$ cat config.mk
export PLATFORM = ihp-sg13g2
export DESIGN_NAME = kv_response_builder_flat
export DESIGN_NICKNAME = d
export VERILOG_FILES = /design/src/rtl/kv_response_builder_pkg.sv /design/src/rtl/kv_response_builder_if.sv /design/src/rtl/kv_response_builder_fifo.sv /design/src/rtl/kv_response_builder.sv /design/src/flat_wrapper.sv
export SDC_FILE = /design/constraint.sdc
export NUM_CORES = 2
export LEC_CHECK = 0
export BUFFER_PORTS_ARGS = -buffer_cell sg13g2_buf_2
export CORE_MARGIN = 22
export CORE_UTILIZATION = 63
export DETAILED_ROUTE_END_ITERATION = 16
export PLACE_DENSITY = 0.84
export SLEW_MARGIN = 20
export SYNTH_ARGS = -nofsm -noshare
export SYNTH_HDL_FRONTEND = slang
export SYNTH_SLANG_ARGS = --single-unit
$ cat constraint.sdc
create_clock -name clk -period 5.4 [get_ports clk]
set_clock_uncertainty 0.05 [all_clocks]
set_input_delay 0.54 -clock clk [delete_from_list [all_inputs] [get_ports clk]]
set_output_delay 0.54 -clock clk [all_outputs]
set_load 0.03 [all_outputs]
$ cat src/rtl/kv_response_builder_pkg.sv
// kv_pkg: shared constants, field offsets, types and helpers for the KV response builder
package kv_pkg;
    localparam int DATA_WIDTH      = 512;
    localparam int KEEP_W          = DATA_WIDTH / 8;
    localparam int PTR_WIDTH       = 16;
    localparam int MAX_BEATS       = 64;
    localparam int MAX_OUTSTANDING = 4;
    localparam int RESULT_W        = 105;

    localparam int RES_KEY_LSB = 0;
    localparam int RES_LEN_LSB = 64;
    localparam int RES_PTR_LSB = 80;
    localparam int RES_HIT_BIT = 96;
    localparam int RES_OP_LSB  = 97;

    localparam int HDR_KEY_LSB    = 0;
    localparam int HDR_LEN_LSB    = 64;
    localparam int HDR_OP_LSB     = 80;
    localparam int HDR_STATUS_LSB = 88;
    localparam int HDR_TS_LSB     = 96;

    localparam logic [7:0] OP_GET = 8'd0;
    localparam logic [7:0] OP_SET = 8'd1;
    localparam logic [7:0] OP_DEL = 8'd2;

    typedef enum logic [7:0] {STAT_OK = 8'd0, STAT_MISS = 8'd1, STAT_TOOBIG = 8'd2} status_t;
    typedef enum logic [1:0] {ST_IDLE, ST_HDR, ST_DATA, ST_FREE} state_t;

    // Byte-enable mask for the final value beat; a zero remainder means a full beat.
    function automatic logic [KEEP_W-1:0] keep_from_rem(input logic [5:0] rem);
        return rem == 6'd0 ? '1 : (KEEP_W'(1) << rem) - KEEP_W'(1);
    endfunction
endpackage

$ cat src/rtl/kv_response_builder_if.sv
// kv_response_builder_if: result, value-memory read, response stream and free-pointer buses
interface kv_response_builder_if;
    import kv_pkg::*;
    logic [RESULT_W-1:0]   s_result_data;
    logic                  s_result_valid;
    logic                  s_result_ready;
    logic [PTR_WIDTH-1:0]  m_rd_addr;
    logic                  m_rd_valid;
    logic                  m_rd_ready;
    logic [DATA_WIDTH-1:0] s_rd_data;
    logic                  s_rd_valid;
    logic                  s_rd_ready;
    logic [DATA_WIDTH-1:0] m_axis_tdata;
    logic                  m_axis_tvalid;
    logic                  m_axis_tlast;
    logic [KEEP_W-1:0]     m_axis_tkeep;
    logic                  m_axis_tready;
    logic [PTR_WIDTH-1:0]  m_free_pointer;
    logic                  m_free_pointer_valid;
    logic                  m_free_pointer_ready;

    modport slave (
        input  s_result_data, s_result_valid, m_rd_ready, s_rd_data, s_rd_valid,
               m_axis_tready, m_free_pointer_ready,
        output s_result_ready, m_rd_addr, m_rd_valid, s_rd_ready, m_axis_tdata,
               m_axis_tvalid, m_axis_tlast, m_axis_tkeep, m_free_pointer, m_free_pointer_valid
    );

    modport master (
        output s_result_data, s_result_valid, m_rd_ready, s_rd_data, s_rd_valid,
               m_axis_tready, m_free_pointer_ready,
        input  s_result_ready, m_rd_addr, m_rd_valid, s_rd_ready, m_axis_tdata,
               m_axis_tvalid, m_axis_tlast, m_axis_tkeep, m_free_pointer, m_free_pointer_valid
    );
endinterface

$ cat src/rtl/kv_response_builder_fifo.sv
// fifo: first-word-fall-through synchronous FIFO, power-of-two depth
module fifo #(
    parameter int WIDTH = 8,
    parameter int DEPTH = 4
) (
    input  logic             clk,
    input  logic             rst,
    input  logic [WIDTH-1:0] wr_data,
    input  logic             wr_valid,
    output logic             wr_ready,
    output logic [WIDTH-1:0] rd_data,
    output logic             rd_valid,
    input  logic             rd_ready
);
    localparam int AW = $clog2(DEPTH);
    logic [WIDTH-1:0] mem [DEPTH];
    logic [AW-1:0]    wr_ptr;
    logic [AW-1:0]    rd_ptr;
    logic [AW:0]      count;
    logic             push;
    logic             pull;

    assign wr_ready = count != (AW+1)'(DEPTH);
    assign rd_valid = count != '0;
    assign rd_data  = mem[rd_ptr];
    assign push     = wr_valid && wr_ready;
    assign pull     = rd_valid && rd_ready;

    // Storage array, written on every accepted push.
    always_ff @(posedge clk) begin
        if (push) mem[wr_ptr] <= wr_data;
    end

    // Pointer and occupancy tracking.
    always_ff @(posedge clk) begin
        if (rst) begin
            wr_ptr <= '0;
            rd_ptr <= '0;
            count  <= '0;
        end else begin
            if (push) wr_ptr <= wr_ptr + AW'(1);
            if (pull) rd_ptr <= rd_ptr + AW'(1);
            count <= count + (AW+1)'(push) - (AW+1)'(pull);
        end
    end
endmodule

$ cat src/rtl/kv_response_builder.sv
// kv_response_builder: builds UDP KV response packets; KV_RESP_TIMESTAMP_EN adds a header timestamp
module kv_response_builder
    import kv_pkg::*;
(
    input  logic                 clk,
    input  logic                 rst,
    kv_response_builder_if.slave bus
);
`ifdef KV_RESP_TIMESTAMP_EN
    localparam logic [KEEP_W-1:0] HDR_ONLY_KEEP = 64'hFFFF;
`else
    localparam logic [KEEP_W-1:0] HDR_ONLY_KEEP = 64'h0FFF;
`endif
    localparam int CW = $clog2(MAX_OUTSTANDING) + 1;

    state_t                state;
    logic [DATA_WIDTH-1:0] hdr;
    logic                  hdr_last;
    logic                  has_data;
    logic                  do_free;
    logic [PTR_WIDTH-1:0]  ptr;
    logic [5:0]            rem;
    logic [16:0]           nbeats;
    logic [16:0]           issued;
    logic [16:0]           sent;
    logic [CW-1:0]         credits;

    logic [7:0]            r_op;
    logic                  r_hit;
    logic [PTR_WIDTH-1:0]  r_ptr;
    logic [15:0]           r_len;
    logic [63:0]           r_key;
    logic [16:0]           r_nbeats;
    logic                  r_get_hit;
    logic                  r_toobig;
    logic                  r_has_data;
    status_t               r_status;
    logic [DATA_WIDTH-1:0] r_hdr;
    logic [31:0]           ts_now;

    logic [DATA_WIDTH-1:0] fifo_data;
    logic                  fifo_valid;
    logic                  fifo_wr_ready;
    logic                  rd_valid;
    logic                  rd_fire;
    logic                  beat_valid;
    logic                  pop;
    logic                  data_last;

`ifdef KV_RESP_TIMESTAMP_EN
    logic [31:0] cycle_cnt;

    // Free-running cycle counter sampled into the header at result accept.
    always_ff @(posedge clk) begin
        cycle_cnt <= rst ? 32'd0 : cycle_cnt + 32'd1;
    end

    assign ts_now = cycle_cnt;
`else
    assign ts_now = 32'd0;
`endif

    assign r_op       = bus.s_result_data[RES_OP_LSB +: 8];
    assign r_hit      = bus.s_result_data[RES_HIT_BIT];
    assign r_ptr      = bus.s_result_data[RES_PTR_LSB +: PTR_WIDTH];
    assign r_len      = bus.s_result_data[RES_LEN_LSB +: 16];
    assign r_key      = bus.s_result_data[RES_KEY_LSB +: 64];
    assign r_nbeats   = (17'(r_len) + 17'd63) >> 6;
    assign r_get_hit  = r_op == OP_GET && r_hit;
    assign r_toobig   = r_get_hit && r_nbeats > 17'(MAX_BEATS);
    assign r_has_data = r_get_hit && !r_toobig && r_nbeats != 17'd0;
    assign r_status   = !r_hit ? STAT_MISS : (r_toobig ? STAT_TOOBIG : STAT_OK);

    // Header beat assembled from the incoming result; length is only reported for GET hits.
    always_comb begin
        r_hdr = '0;
        r_hdr[HDR_KEY_LSB +: 64]   = r_key;
        r_hdr[HDR_LEN_LSB +: 16]   = r_get_hit ? r_len : 16'd0;
        r_hdr[HDR_OP_LSB +: 8]     = r_op;
        r_hdr[HDR_STATUS_LSB +: 8] = r_status;
        r_hdr[HDR_TS_LSB +: 32]    = ts_now;
    end

    fifo #(.WIDTH(DATA_WIDTH), .DEPTH(MAX_OUTSTANDING)) u_rd_fifo (
        .clk      (clk),
        .rst      (rst),
        .wr_data  (bus.s_rd_data),
        .wr_valid (bus.s_rd_valid),
        .wr_ready (fifo_wr_ready),
        .rd_data  (fifo_data),
        .rd_valid (fifo_valid),
        .rd_ready (pop)
    );

    assign rd_valid   = state == ST_DATA && issued < nbeats && credits != '0;
    assign rd_fire    = rd_valid && bus.m_rd_ready;
    assign beat_valid = state == ST_DATA && fifo_valid;
    assign pop        = beat_valid && bus.m_axis_tready;
    assign data_last  = sent == nbeats - 17'd1;

    assign bus.s_result_ready       = state == ST_IDLE;
    assign bus.s_rd_ready           = fifo_wr_ready;
    assign bus.m_rd_valid           = rd_valid;
    assign bus.m_rd_addr            = rd_valid ? ptr + issued[PTR_WIDTH-1:0] : '0;
    assign bus.m_axis_tvalid        = state == ST_HDR || beat_valid;
    assign bus.m_axis_tdata         = state == ST_HDR ? hdr : (beat_valid ? fifo_data : '0);
    assign bus.m_axis_tlast         = state == ST_HDR ? hdr_last : beat_valid && data_last;
    assign bus.m_axis_tkeep         = state == ST_HDR ? (hdr_last ? HDR_ONLY_KEEP : '1) :
                                      beat_valid ? (data_last ? keep_from_rem(rem) : '1) : '0;
    assign bus.m_free_pointer_valid = state == ST_FREE;
    assign bus.m_free_pointer       = state == ST_FREE ? ptr : '0;

    // Packet sequencing, read issue bookkeeping and read credits.
    always_ff @(posedge clk) begin
        if (rst) begin
            state    <= ST_IDLE;
            hdr      <= '0;
            hdr_last <= 1'b0;
            has_data <= 1'b0;
            do_free  <= 1'b0;
            ptr      <= '0;
            rem      <= '0;
            nbeats   <= '0;
            issued   <= '0;
            sent     <= '0;
            credits  <= CW'(MAX_OUTSTANDING);
        end else begin
            credits <= credits - CW'(rd_fire) + CW'(pop);
            case (state)
                ST_IDLE: if (bus.s_result_valid) begin
                    hdr      <= r_hdr;
                    hdr_last <= !r_has_data;
                    has_data <= r_has_data;
                    do_free  <= r_op == OP_DEL && r_hit;
                    ptr      <= r_ptr;
                    rem      <= r_len[5:0];
                    nbeats   <= r_nbeats;
                    state    <= ST_HDR;
                end
                ST_HDR: if (bus.m_axis_tready) begin
                    issued <= '0;
                    sent   <= '0;
                    state  <= has_data ? ST_DATA : (do_free ? ST_FREE : ST_IDLE);
                end
                ST_DATA: begin
                    if (rd_fire) issued <= issued + 17'd1;
                    if (pop) begin
                        sent <= sent + 17'd1;
                        if (data_last) state <= ST_IDLE;
                    end
                end
                ST_FREE: if (bus.m_free_pointer_ready) state <= ST_IDLE;
                default: state <= ST_IDLE;
            endcase
        end
    end
endmodule

$ cat src/flat_wrapper.sv
// flat-port wrapper written by rule: the top's interface ports become plain ports
module kv_response_builder_flat import kv_pkg::*;
  (clk, rst, bus_s_result_data, bus_s_result_valid, bus_m_rd_ready, bus_s_rd_data, bus_s_rd_valid, bus_m_axis_tready, bus_m_free_pointer_ready, bus_s_result_ready, bus_m_rd_addr, bus_m_rd_valid, bus_s_rd_ready, bus_m_axis_tdata, bus_m_axis_tvalid, bus_m_axis_tlast, bus_m_axis_tkeep, bus_m_free_pointer, bus_m_free_pointer_valid);
  kv_response_builder_if bus_i ();
  input  logic clk;
  input  logic rst;
  input wire logic [$bits(bus_i.s_result_data)-1:0] bus_s_result_data;
  input wire logic [$bits(bus_i.s_result_valid)-1:0] bus_s_result_valid;
  input wire logic [$bits(bus_i.m_rd_ready)-1:0] bus_m_rd_ready;
  input wire logic [$bits(bus_i.s_rd_data)-1:0] bus_s_rd_data;
  input wire logic [$bits(bus_i.s_rd_valid)-1:0] bus_s_rd_valid;
  input wire logic [$bits(bus_i.m_axis_tready)-1:0] bus_m_axis_tready;
  input wire logic [$bits(bus_i.m_free_pointer_ready)-1:0] bus_m_free_pointer_ready;
  output wire logic [$bits(bus_i.s_result_ready)-1:0] bus_s_result_ready;
  output wire logic [$bits(bus_i.m_rd_addr)-1:0] bus_m_rd_addr;
  output wire logic [$bits(bus_i.m_rd_valid)-1:0] bus_m_rd_valid;
  output wire logic [$bits(bus_i.s_rd_ready)-1:0] bus_s_rd_ready;
  output wire logic [$bits(bus_i.m_axis_tdata)-1:0] bus_m_axis_tdata;
  output wire logic [$bits(bus_i.m_axis_tvalid)-1:0] bus_m_axis_tvalid;
  output wire logic [$bits(bus_i.m_axis_tlast)-1:0] bus_m_axis_tlast;
  output wire logic [$bits(bus_i.m_axis_tkeep)-1:0] bus_m_axis_tkeep;
  output wire logic [$bits(bus_i.m_free_pointer)-1:0] bus_m_free_pointer;
  output wire logic [$bits(bus_i.m_free_pointer_valid)-1:0] bus_m_free_pointer_valid;
  assign bus_i.s_result_data = bus_s_result_data;
  assign bus_i.s_result_valid = bus_s_result_valid;
  assign bus_i.m_rd_ready = bus_m_rd_ready;
  assign bus_i.s_rd_data = bus_s_rd_data;
  assign bus_i.s_rd_valid = bus_s_rd_valid;
  assign bus_i.m_axis_tready = bus_m_axis_tready;
  assign bus_i.m_free_pointer_ready = bus_m_free_pointer_ready;
  assign bus_s_result_ready = bus_i.s_result_ready;
  assign bus_m_rd_addr = bus_i.m_rd_addr;
  assign bus_m_rd_valid = bus_i.m_rd_valid;
  assign bus_s_rd_ready = bus_i.s_rd_ready;
  assign bus_m_axis_tdata = bus_i.m_axis_tdata;
  assign bus_m_axis_tvalid = bus_i.m_axis_tvalid;
  assign bus_m_axis_tlast = bus_i.m_axis_tlast;
  assign bus_m_axis_tkeep = bus_i.m_axis_tkeep;
  assign bus_m_free_pointer = bus_i.m_free_pointer;
  assign bus_m_free_pointer_valid = bus_i.m_free_pointer_valid;
  kv_response_builder u_core (.clk(clk), .rst(rst), .bus(bus_i));
endmodule
* After elaboration in Yosys (flattened, before gate mapping)
Memories as Yosys holds them, arrays and structs flattened. A register that Yosys moved wholly into a read port is not among the register bits.
Index checks and enable logic that the tools add are counted.
** Cells by class
- Add/subtract/negate cells :: 12
- $lt $le $gt $ge :: 2
- Mux-type cells :: 30
- Shifts and indexed selects :: 1
- Equality and inequality tests :: 12
- Reduce and logical (&&, ||, !) cells :: 27
** Operator list (count)
- 2-to-1 mux 512 bit :: 2
- 2-to-1 mux 64 bit :: 5
- case mux 17 bit (2 select lines) :: 2
- left shift 1 x 6 -> 64 bit, first input constant :: 1
- subtractor 64 x 1 -> 64 bit, second input constant :: 1
- 2-to-1 mux 17 bit :: 3
- 2-to-1 mux 16 bit :: 3
- adder 17 x 1 -> 17 bit, second input constant :: 2
- 2-to-1 mux 2 bit :: 10
- adder 16 x 6 -> 17 bit, second input constant :: 1
- == test 17 bit :: 1
- < comparator 17 x 11 -> 1 bit :: 1
- nonzero test 17 bit :: 1
- adder 16 bit :: 1
- logical AND 1 bit :: 13
- subtractor 11 x 1 -> 12 bit, second input constant :: 1
- > comparator 11 x 7 -> 1 bit, second input constant :: 1
- == test 8 x 2 -> 1 bit, second input constant :: 1
- zero test 8 bit :: 1
- 2-to-1 mux 8 bit :: 1
- case mux 2 bit (4 select lines) :: 1
- adder 3 x 1 -> 3 bit :: 2
- zero test 6 bit :: 1
- inequality test 2 x 1 -> 1 bit, second input constant :: 3
- 15 further kinds :: 25
** Storage, ports and cells
- Input bits :: 624
- RAM bits :: 2048
- Register bits after elaboration :: 178
- Memories kept :: 1
- Word-level logic and storage cells :: 99
** Memories
- u_core.u_rd_fifo.mem :: words 4, width 512, rd ports 1, clocked after memory_dff 1, wr ports 1, RTL line kv_response_builder_fifo.sv:16 : logic [WIDTH-1:0] mem [DEPTH];

* Longest topological paths before layout
- Depth in word-level cells :: 7
- Depth in mapped cells :: 19
- Depth with buffers taken out :: 12

* By module
Synthesis repeated with hierarchy kept, for this count alone.
** Unflattened totals
- Cells, all modules :: 7053
- Area, all modules :: 192115.3 µm²
** By module, submodules not included
- fifo :: cells each 5034, times used 1, area each 167490.9 µm², sequential area each 100770.0 µm²
- kv_response_builder :: cells each 2019, times used 1, area each 24624.4 µm², sequential area each 8083.2 µm²

* Worst setup path after synthesis
No wires, ideal clock.
- Kind :: reg2out
- Start point :: reg u_core.nbeats[0]
- End point :: out bus_m_axis_tkeep[55]
- Slack :: 2761 ps
- Arrival time :: 2049 ps
- Required time :: 4810 ps
- Stages on the path, launching flop included :: 18
- Cell sequence :: dfrbpq_1 > buf_8 > or4_1 > buf_4 > nor4_2 > nor2b_2 > mux2_1 > a22oi_1 > a21oi_1 > nand3b_1 > buf_4 > or2_1 > buf_8 > a21oi_2 > buf_8 > buf_8 > nand2_1 > and2_1
** Between the ends
- Word-level cells in the longest chain between the ends :: 5
** Ends and longest elaborated chain
- from (decl) :: RTL line kv_response_builder.sv:23 : logic [16:0] nbeats;
- from (signal assigned) :: RTL line kv_response_builder.sv:137 : nbeats <= r_nbeats;
- subtractor 11 x 1 -> 12 bit :: RTL line kv_response_builder.sv:99 : assign data_last = sent == nbeats - 17'd1;
- == test 17 bit :: RTL line kv_response_builder.sv:99
- 2-to-1 mux 64 bit (2 in a row) :: RTL line kv_response_builder.sv:109 : beat_valid ? (data_last ? keep_from_rem(rem) : '1) : '0;
- 2-to-1 mux 64 bit :: RTL line kv_response_builder.sv:108 : assign bus.m_axis_tkeep = state == ST_HDR ? (hdr_last ? HDR_ONLY_KEEP : '1) :
- to (decl) :: RTL line flat_wrapper.sv:21 : output wire logic [$bits(bus_i.m_axis_tkeep)-1:0] bus_m_axis_tkeep;
Every way passes these cells.

* Final worst setup path
Ends and elaborated chain as after synthesis.

==> out/metrics.csv <==
metric;value;unit
cts repair resizes;0;
Post-CTS Setup Repair Bufs;0;
Slowest cell on crit path;buf_1;
Place WS;1.92;ns
outcome;finished, violations left;
Core Area;0.298;mm²
Setup crit end kind;primary output;
Hold Crit Class;input pin to register;
gr busiest metal;Metal2;
CP most frequent cell;buf_1;
largest cells by area after synthesis;dfrbpq_1 (58%), mux2_1 (20%), mux4_1 (10%);
hpwl dp;326000;µm
count of final max-slew check failures;0;
Finished Layout Cells;11004;
Tapcells;0;
initial antenna violation count;12;
Largest delay share family, worst path;simple AND/OR/NAND/NOR gates;
Layout Utilization;77.6;%
Seq. cell area;0.109;mm²
DRC viols;0;
Final TNS setup;0;ns
Fillers;10282;
Metal4 Resource Use GR;0.711;%
area grow syn2layout;22.3;%
worst r2r src;u_core.u_rd_fifo.count[1];
unrepaired setup endpoints after global routing;false;
Top Ports;1238;
1st-pass router iterations;5;
post-placement cell count;10597;
final setup fails;0;
clock-pin transition on the worst setup and hold timing paths;0.03;ns
routed vias;67039;
CP max stage delay;0.37;ns
die area;0.350;mm²
Pint;43.8;mW
H-tree Lvls;6;
setup slack after layout;1.42;ns
critical-path cell list;or4_1 -> nor4_2 -> nor2b_2 -> mux2_1 -> a22oi_1 -> a21oi_1 -> nand3b_1 -> buf_1 -> or2_1 -> a21oi_2 -> buf_1 -> buf_1 -> buf_1 -> nand2_1 -> and2_1 -> buf_2;
max-fanout violation count;1;
crit path from;u_core.nbeats[0];
hold path startpoint;bus_s_result_data[12];
number of synthesized register bits;2222;
PD cells;229;mW/mm²
Logic pwr share;10.4;%
Critical Path RT;4.81;ns
Max-cap violations;0;
Distinct cells, synth;41;
commonest cells in the netlist;dfrbpq_1 (2222), mux2_1 (2052), buf_1 (974);
TritonCTS clock tree;built;
routing usage on Metal3;23.9;%
hold buffer count at cts;0;
Vias per Instance;6.09;
GR Overflow Total;0;
CTS root buf;buf_16;
Die Height;592;µm
synthesized cell area;0.189;mm²
worst ir drop on vdd;5.18;mV
Sequential Power Share;59.4;%
clock buffer depth;4;
worst path bufs/invs;5;
WP data arrival;3.39;ns
CTS Sinks;2222;
largest net degree at the start of global routing;17;
most numerous cell in the Yosys netlist;dfrbpq_1;
crit start category;register;
minimum clock period after layout;3.98;ns
Tcrit/Tclk final;73.7;%
maximum fanout along the worst path;8;
Pleak;6180;nW
Die X-Extent;592;µm
WL final;418000;µm
insertion delay to the later sink of the worst-skew pair;0.45;ns
Slew headroom;54.1;%
Cells after Synth;7537;
routed length per instance;38.0;µm
Fmax;251;MHz
Final Hold Fails;0;
vias in the first global route;72397;
crit path kind;register to primary output;
largest area contributor in the netlist;dfrbpq_1;
Yosys Warn Count;1;
Seq/Total Area, Yosys;57.6;%
Avg Cell Area, Syn;25.1;µm²
Port-buffer cells;1237;
Metal2 Use GR;35.6;%
sw frac;17.3;%
Initial Util;63.4;%
Multi-input gate area;0.0705;mm²
clock network fraction of total power;30.2;%
ANT nets after route;0;
predominant post-synthesis flop cell;dfrbpq_1;
CTS buffer count;359;
nets;11582;
Least-Margin Pin Slew;1.15;ns
Cell Rows;144;
gpl congestion;0.631;
initial detailed-routing violation count;4131;
Yosys top cell area share;57.6;%
layout cell share with drive strength beyond 1;15.4;%
failing checks;max-fanout violations;
first-pass GRT wire length;603000;µm
GRT Resource Usage Total;14.8;%
switching pwr;9.14;mW
tightest hold or removal path, stage by stage:
cell and delay (ns):
buf_2 0.06, nand2_1 0.03, a21oi_1 0.05
state kept, by name (all words and copies together), names as in the netlist, 3 cells and up, named ones only:
register / flops
u_core.nbeats: 11
u_core.u_rd_fifo.mem: 2048
u_core.rem: 6
u_core.ptr: 16
u_core.sent: 17
u_core.hdr: 90
u_core.issued: 17
u_core.u_rd_fifo.count: 3
u_core.credits: 3
cell families (layout without fill, tap and decap cells):
group | count (synthesis) | count (layout) | share of synthesized area (%)
mux | 2564 | 2564 | 30.0
simple gates | 1049 | 1049 | 4.74
flops | 2222 | 2222 | 57.6
other cells | 1 | 2227 | 0.00384
compound gates | 355 | 355 | 1.87
buf+inv | 1261 | 2502 | 5.05
xor+xnor | 85 | 85 | 0.653
cell usage in the layout (no fill, tap or decap), types with 3 or more instances in the layout:
cell       netlist  routed
dfrbpq_1      2222    2222
tiehi            1    2222
mux2_1        2052    2052
buf_2          134    1259
buf_1          974     713
mux4_1         512     512
and2_1         465     465
buf_16           0     401
nand2_1        259     259
a21oi_1        153     153
nor2_1         148     148
inv_1          121     121
a22oi_1        116     116
o21ai_1         63      63
xnor2_1         57      57
nor3_1          33      33
nand3_1         30      30
xor2_1          28      28
nor2b_1         22      22
nand2b_1        20      20
or2_1           18      18
nand4_1         12      12
nor4_1          11      11
a221oi_1        10      10
nand3b_1         7       7
a21o_1           6       6
a21oi_2          6       6
antennanp        0       5
nor2_2           4       4
and3_1           3       3
or4_1            3       3
inv_2            2       3
buf_8           15       3
power groups by stage:
stage	Combinational (mW)	Clock, mW	Sequential [mW]
6_report	5.52	16.0	31.4
5_1_grt	5.92	16.5	31.8
4_1_cts	5.46	15.9	31.4
3_5_place_dp	5.33	0	31.5
3_3_place_gp	5.15	0	31.2
2_1_floorplan	4.37	0	30.7
layout make-up:
| type | instances | share of cell area (%) |
|---|---|---|
| diodes | 5 | 0.0118 |
| tie cells | 2222 | 6.98 |
| multi-input cells | 4053 | 30.5 |
| clock buffers | 401 | 7.87 |
| inverters | 123 | 0.291 |
| clock inverters | 1 | 0.00314 |
| repair buffers | 1977 | 7.23 |
| flip-flops and latches | 2222 | 47.1 |
path summary, 6_finish.rpt:
path / end / cells after the start / slack, ns
setup / recovery: bus_m_axis_tkeep[55] / 16 / 1.42
hold reg to reg: u_core.issued[16] / 1 / 0.22
setup reg to reg: u_core.u_rd_fifo.mem[2][230] / 11 / 2.36
hold / removal: u_core.hdr[12] / 3 / 0.22
per-layer routing:
| layer | wire, µm | share of wire (%) |
|---|---|---|
| Metal5 | 1310 | 0.31 |
| Metal4 | 14900 | 3.6 |
| Metal3 | 186000 | 45 |
| Metal2 | 216000 | 52 |
through the flow:
step	hold slack [ns]	total power [mW]	cell area, µm²
floorplan	0.205	35.0	205000
global placement	0.215	36.3	213000
detailed placement	0.217	36.8	213000
CTS	0.0602	52.8	231000
global route	0.0719	54.2	231000
finish	0.217	52.9	231000
No activity file was read; power rests on OpenSTA's default activity.
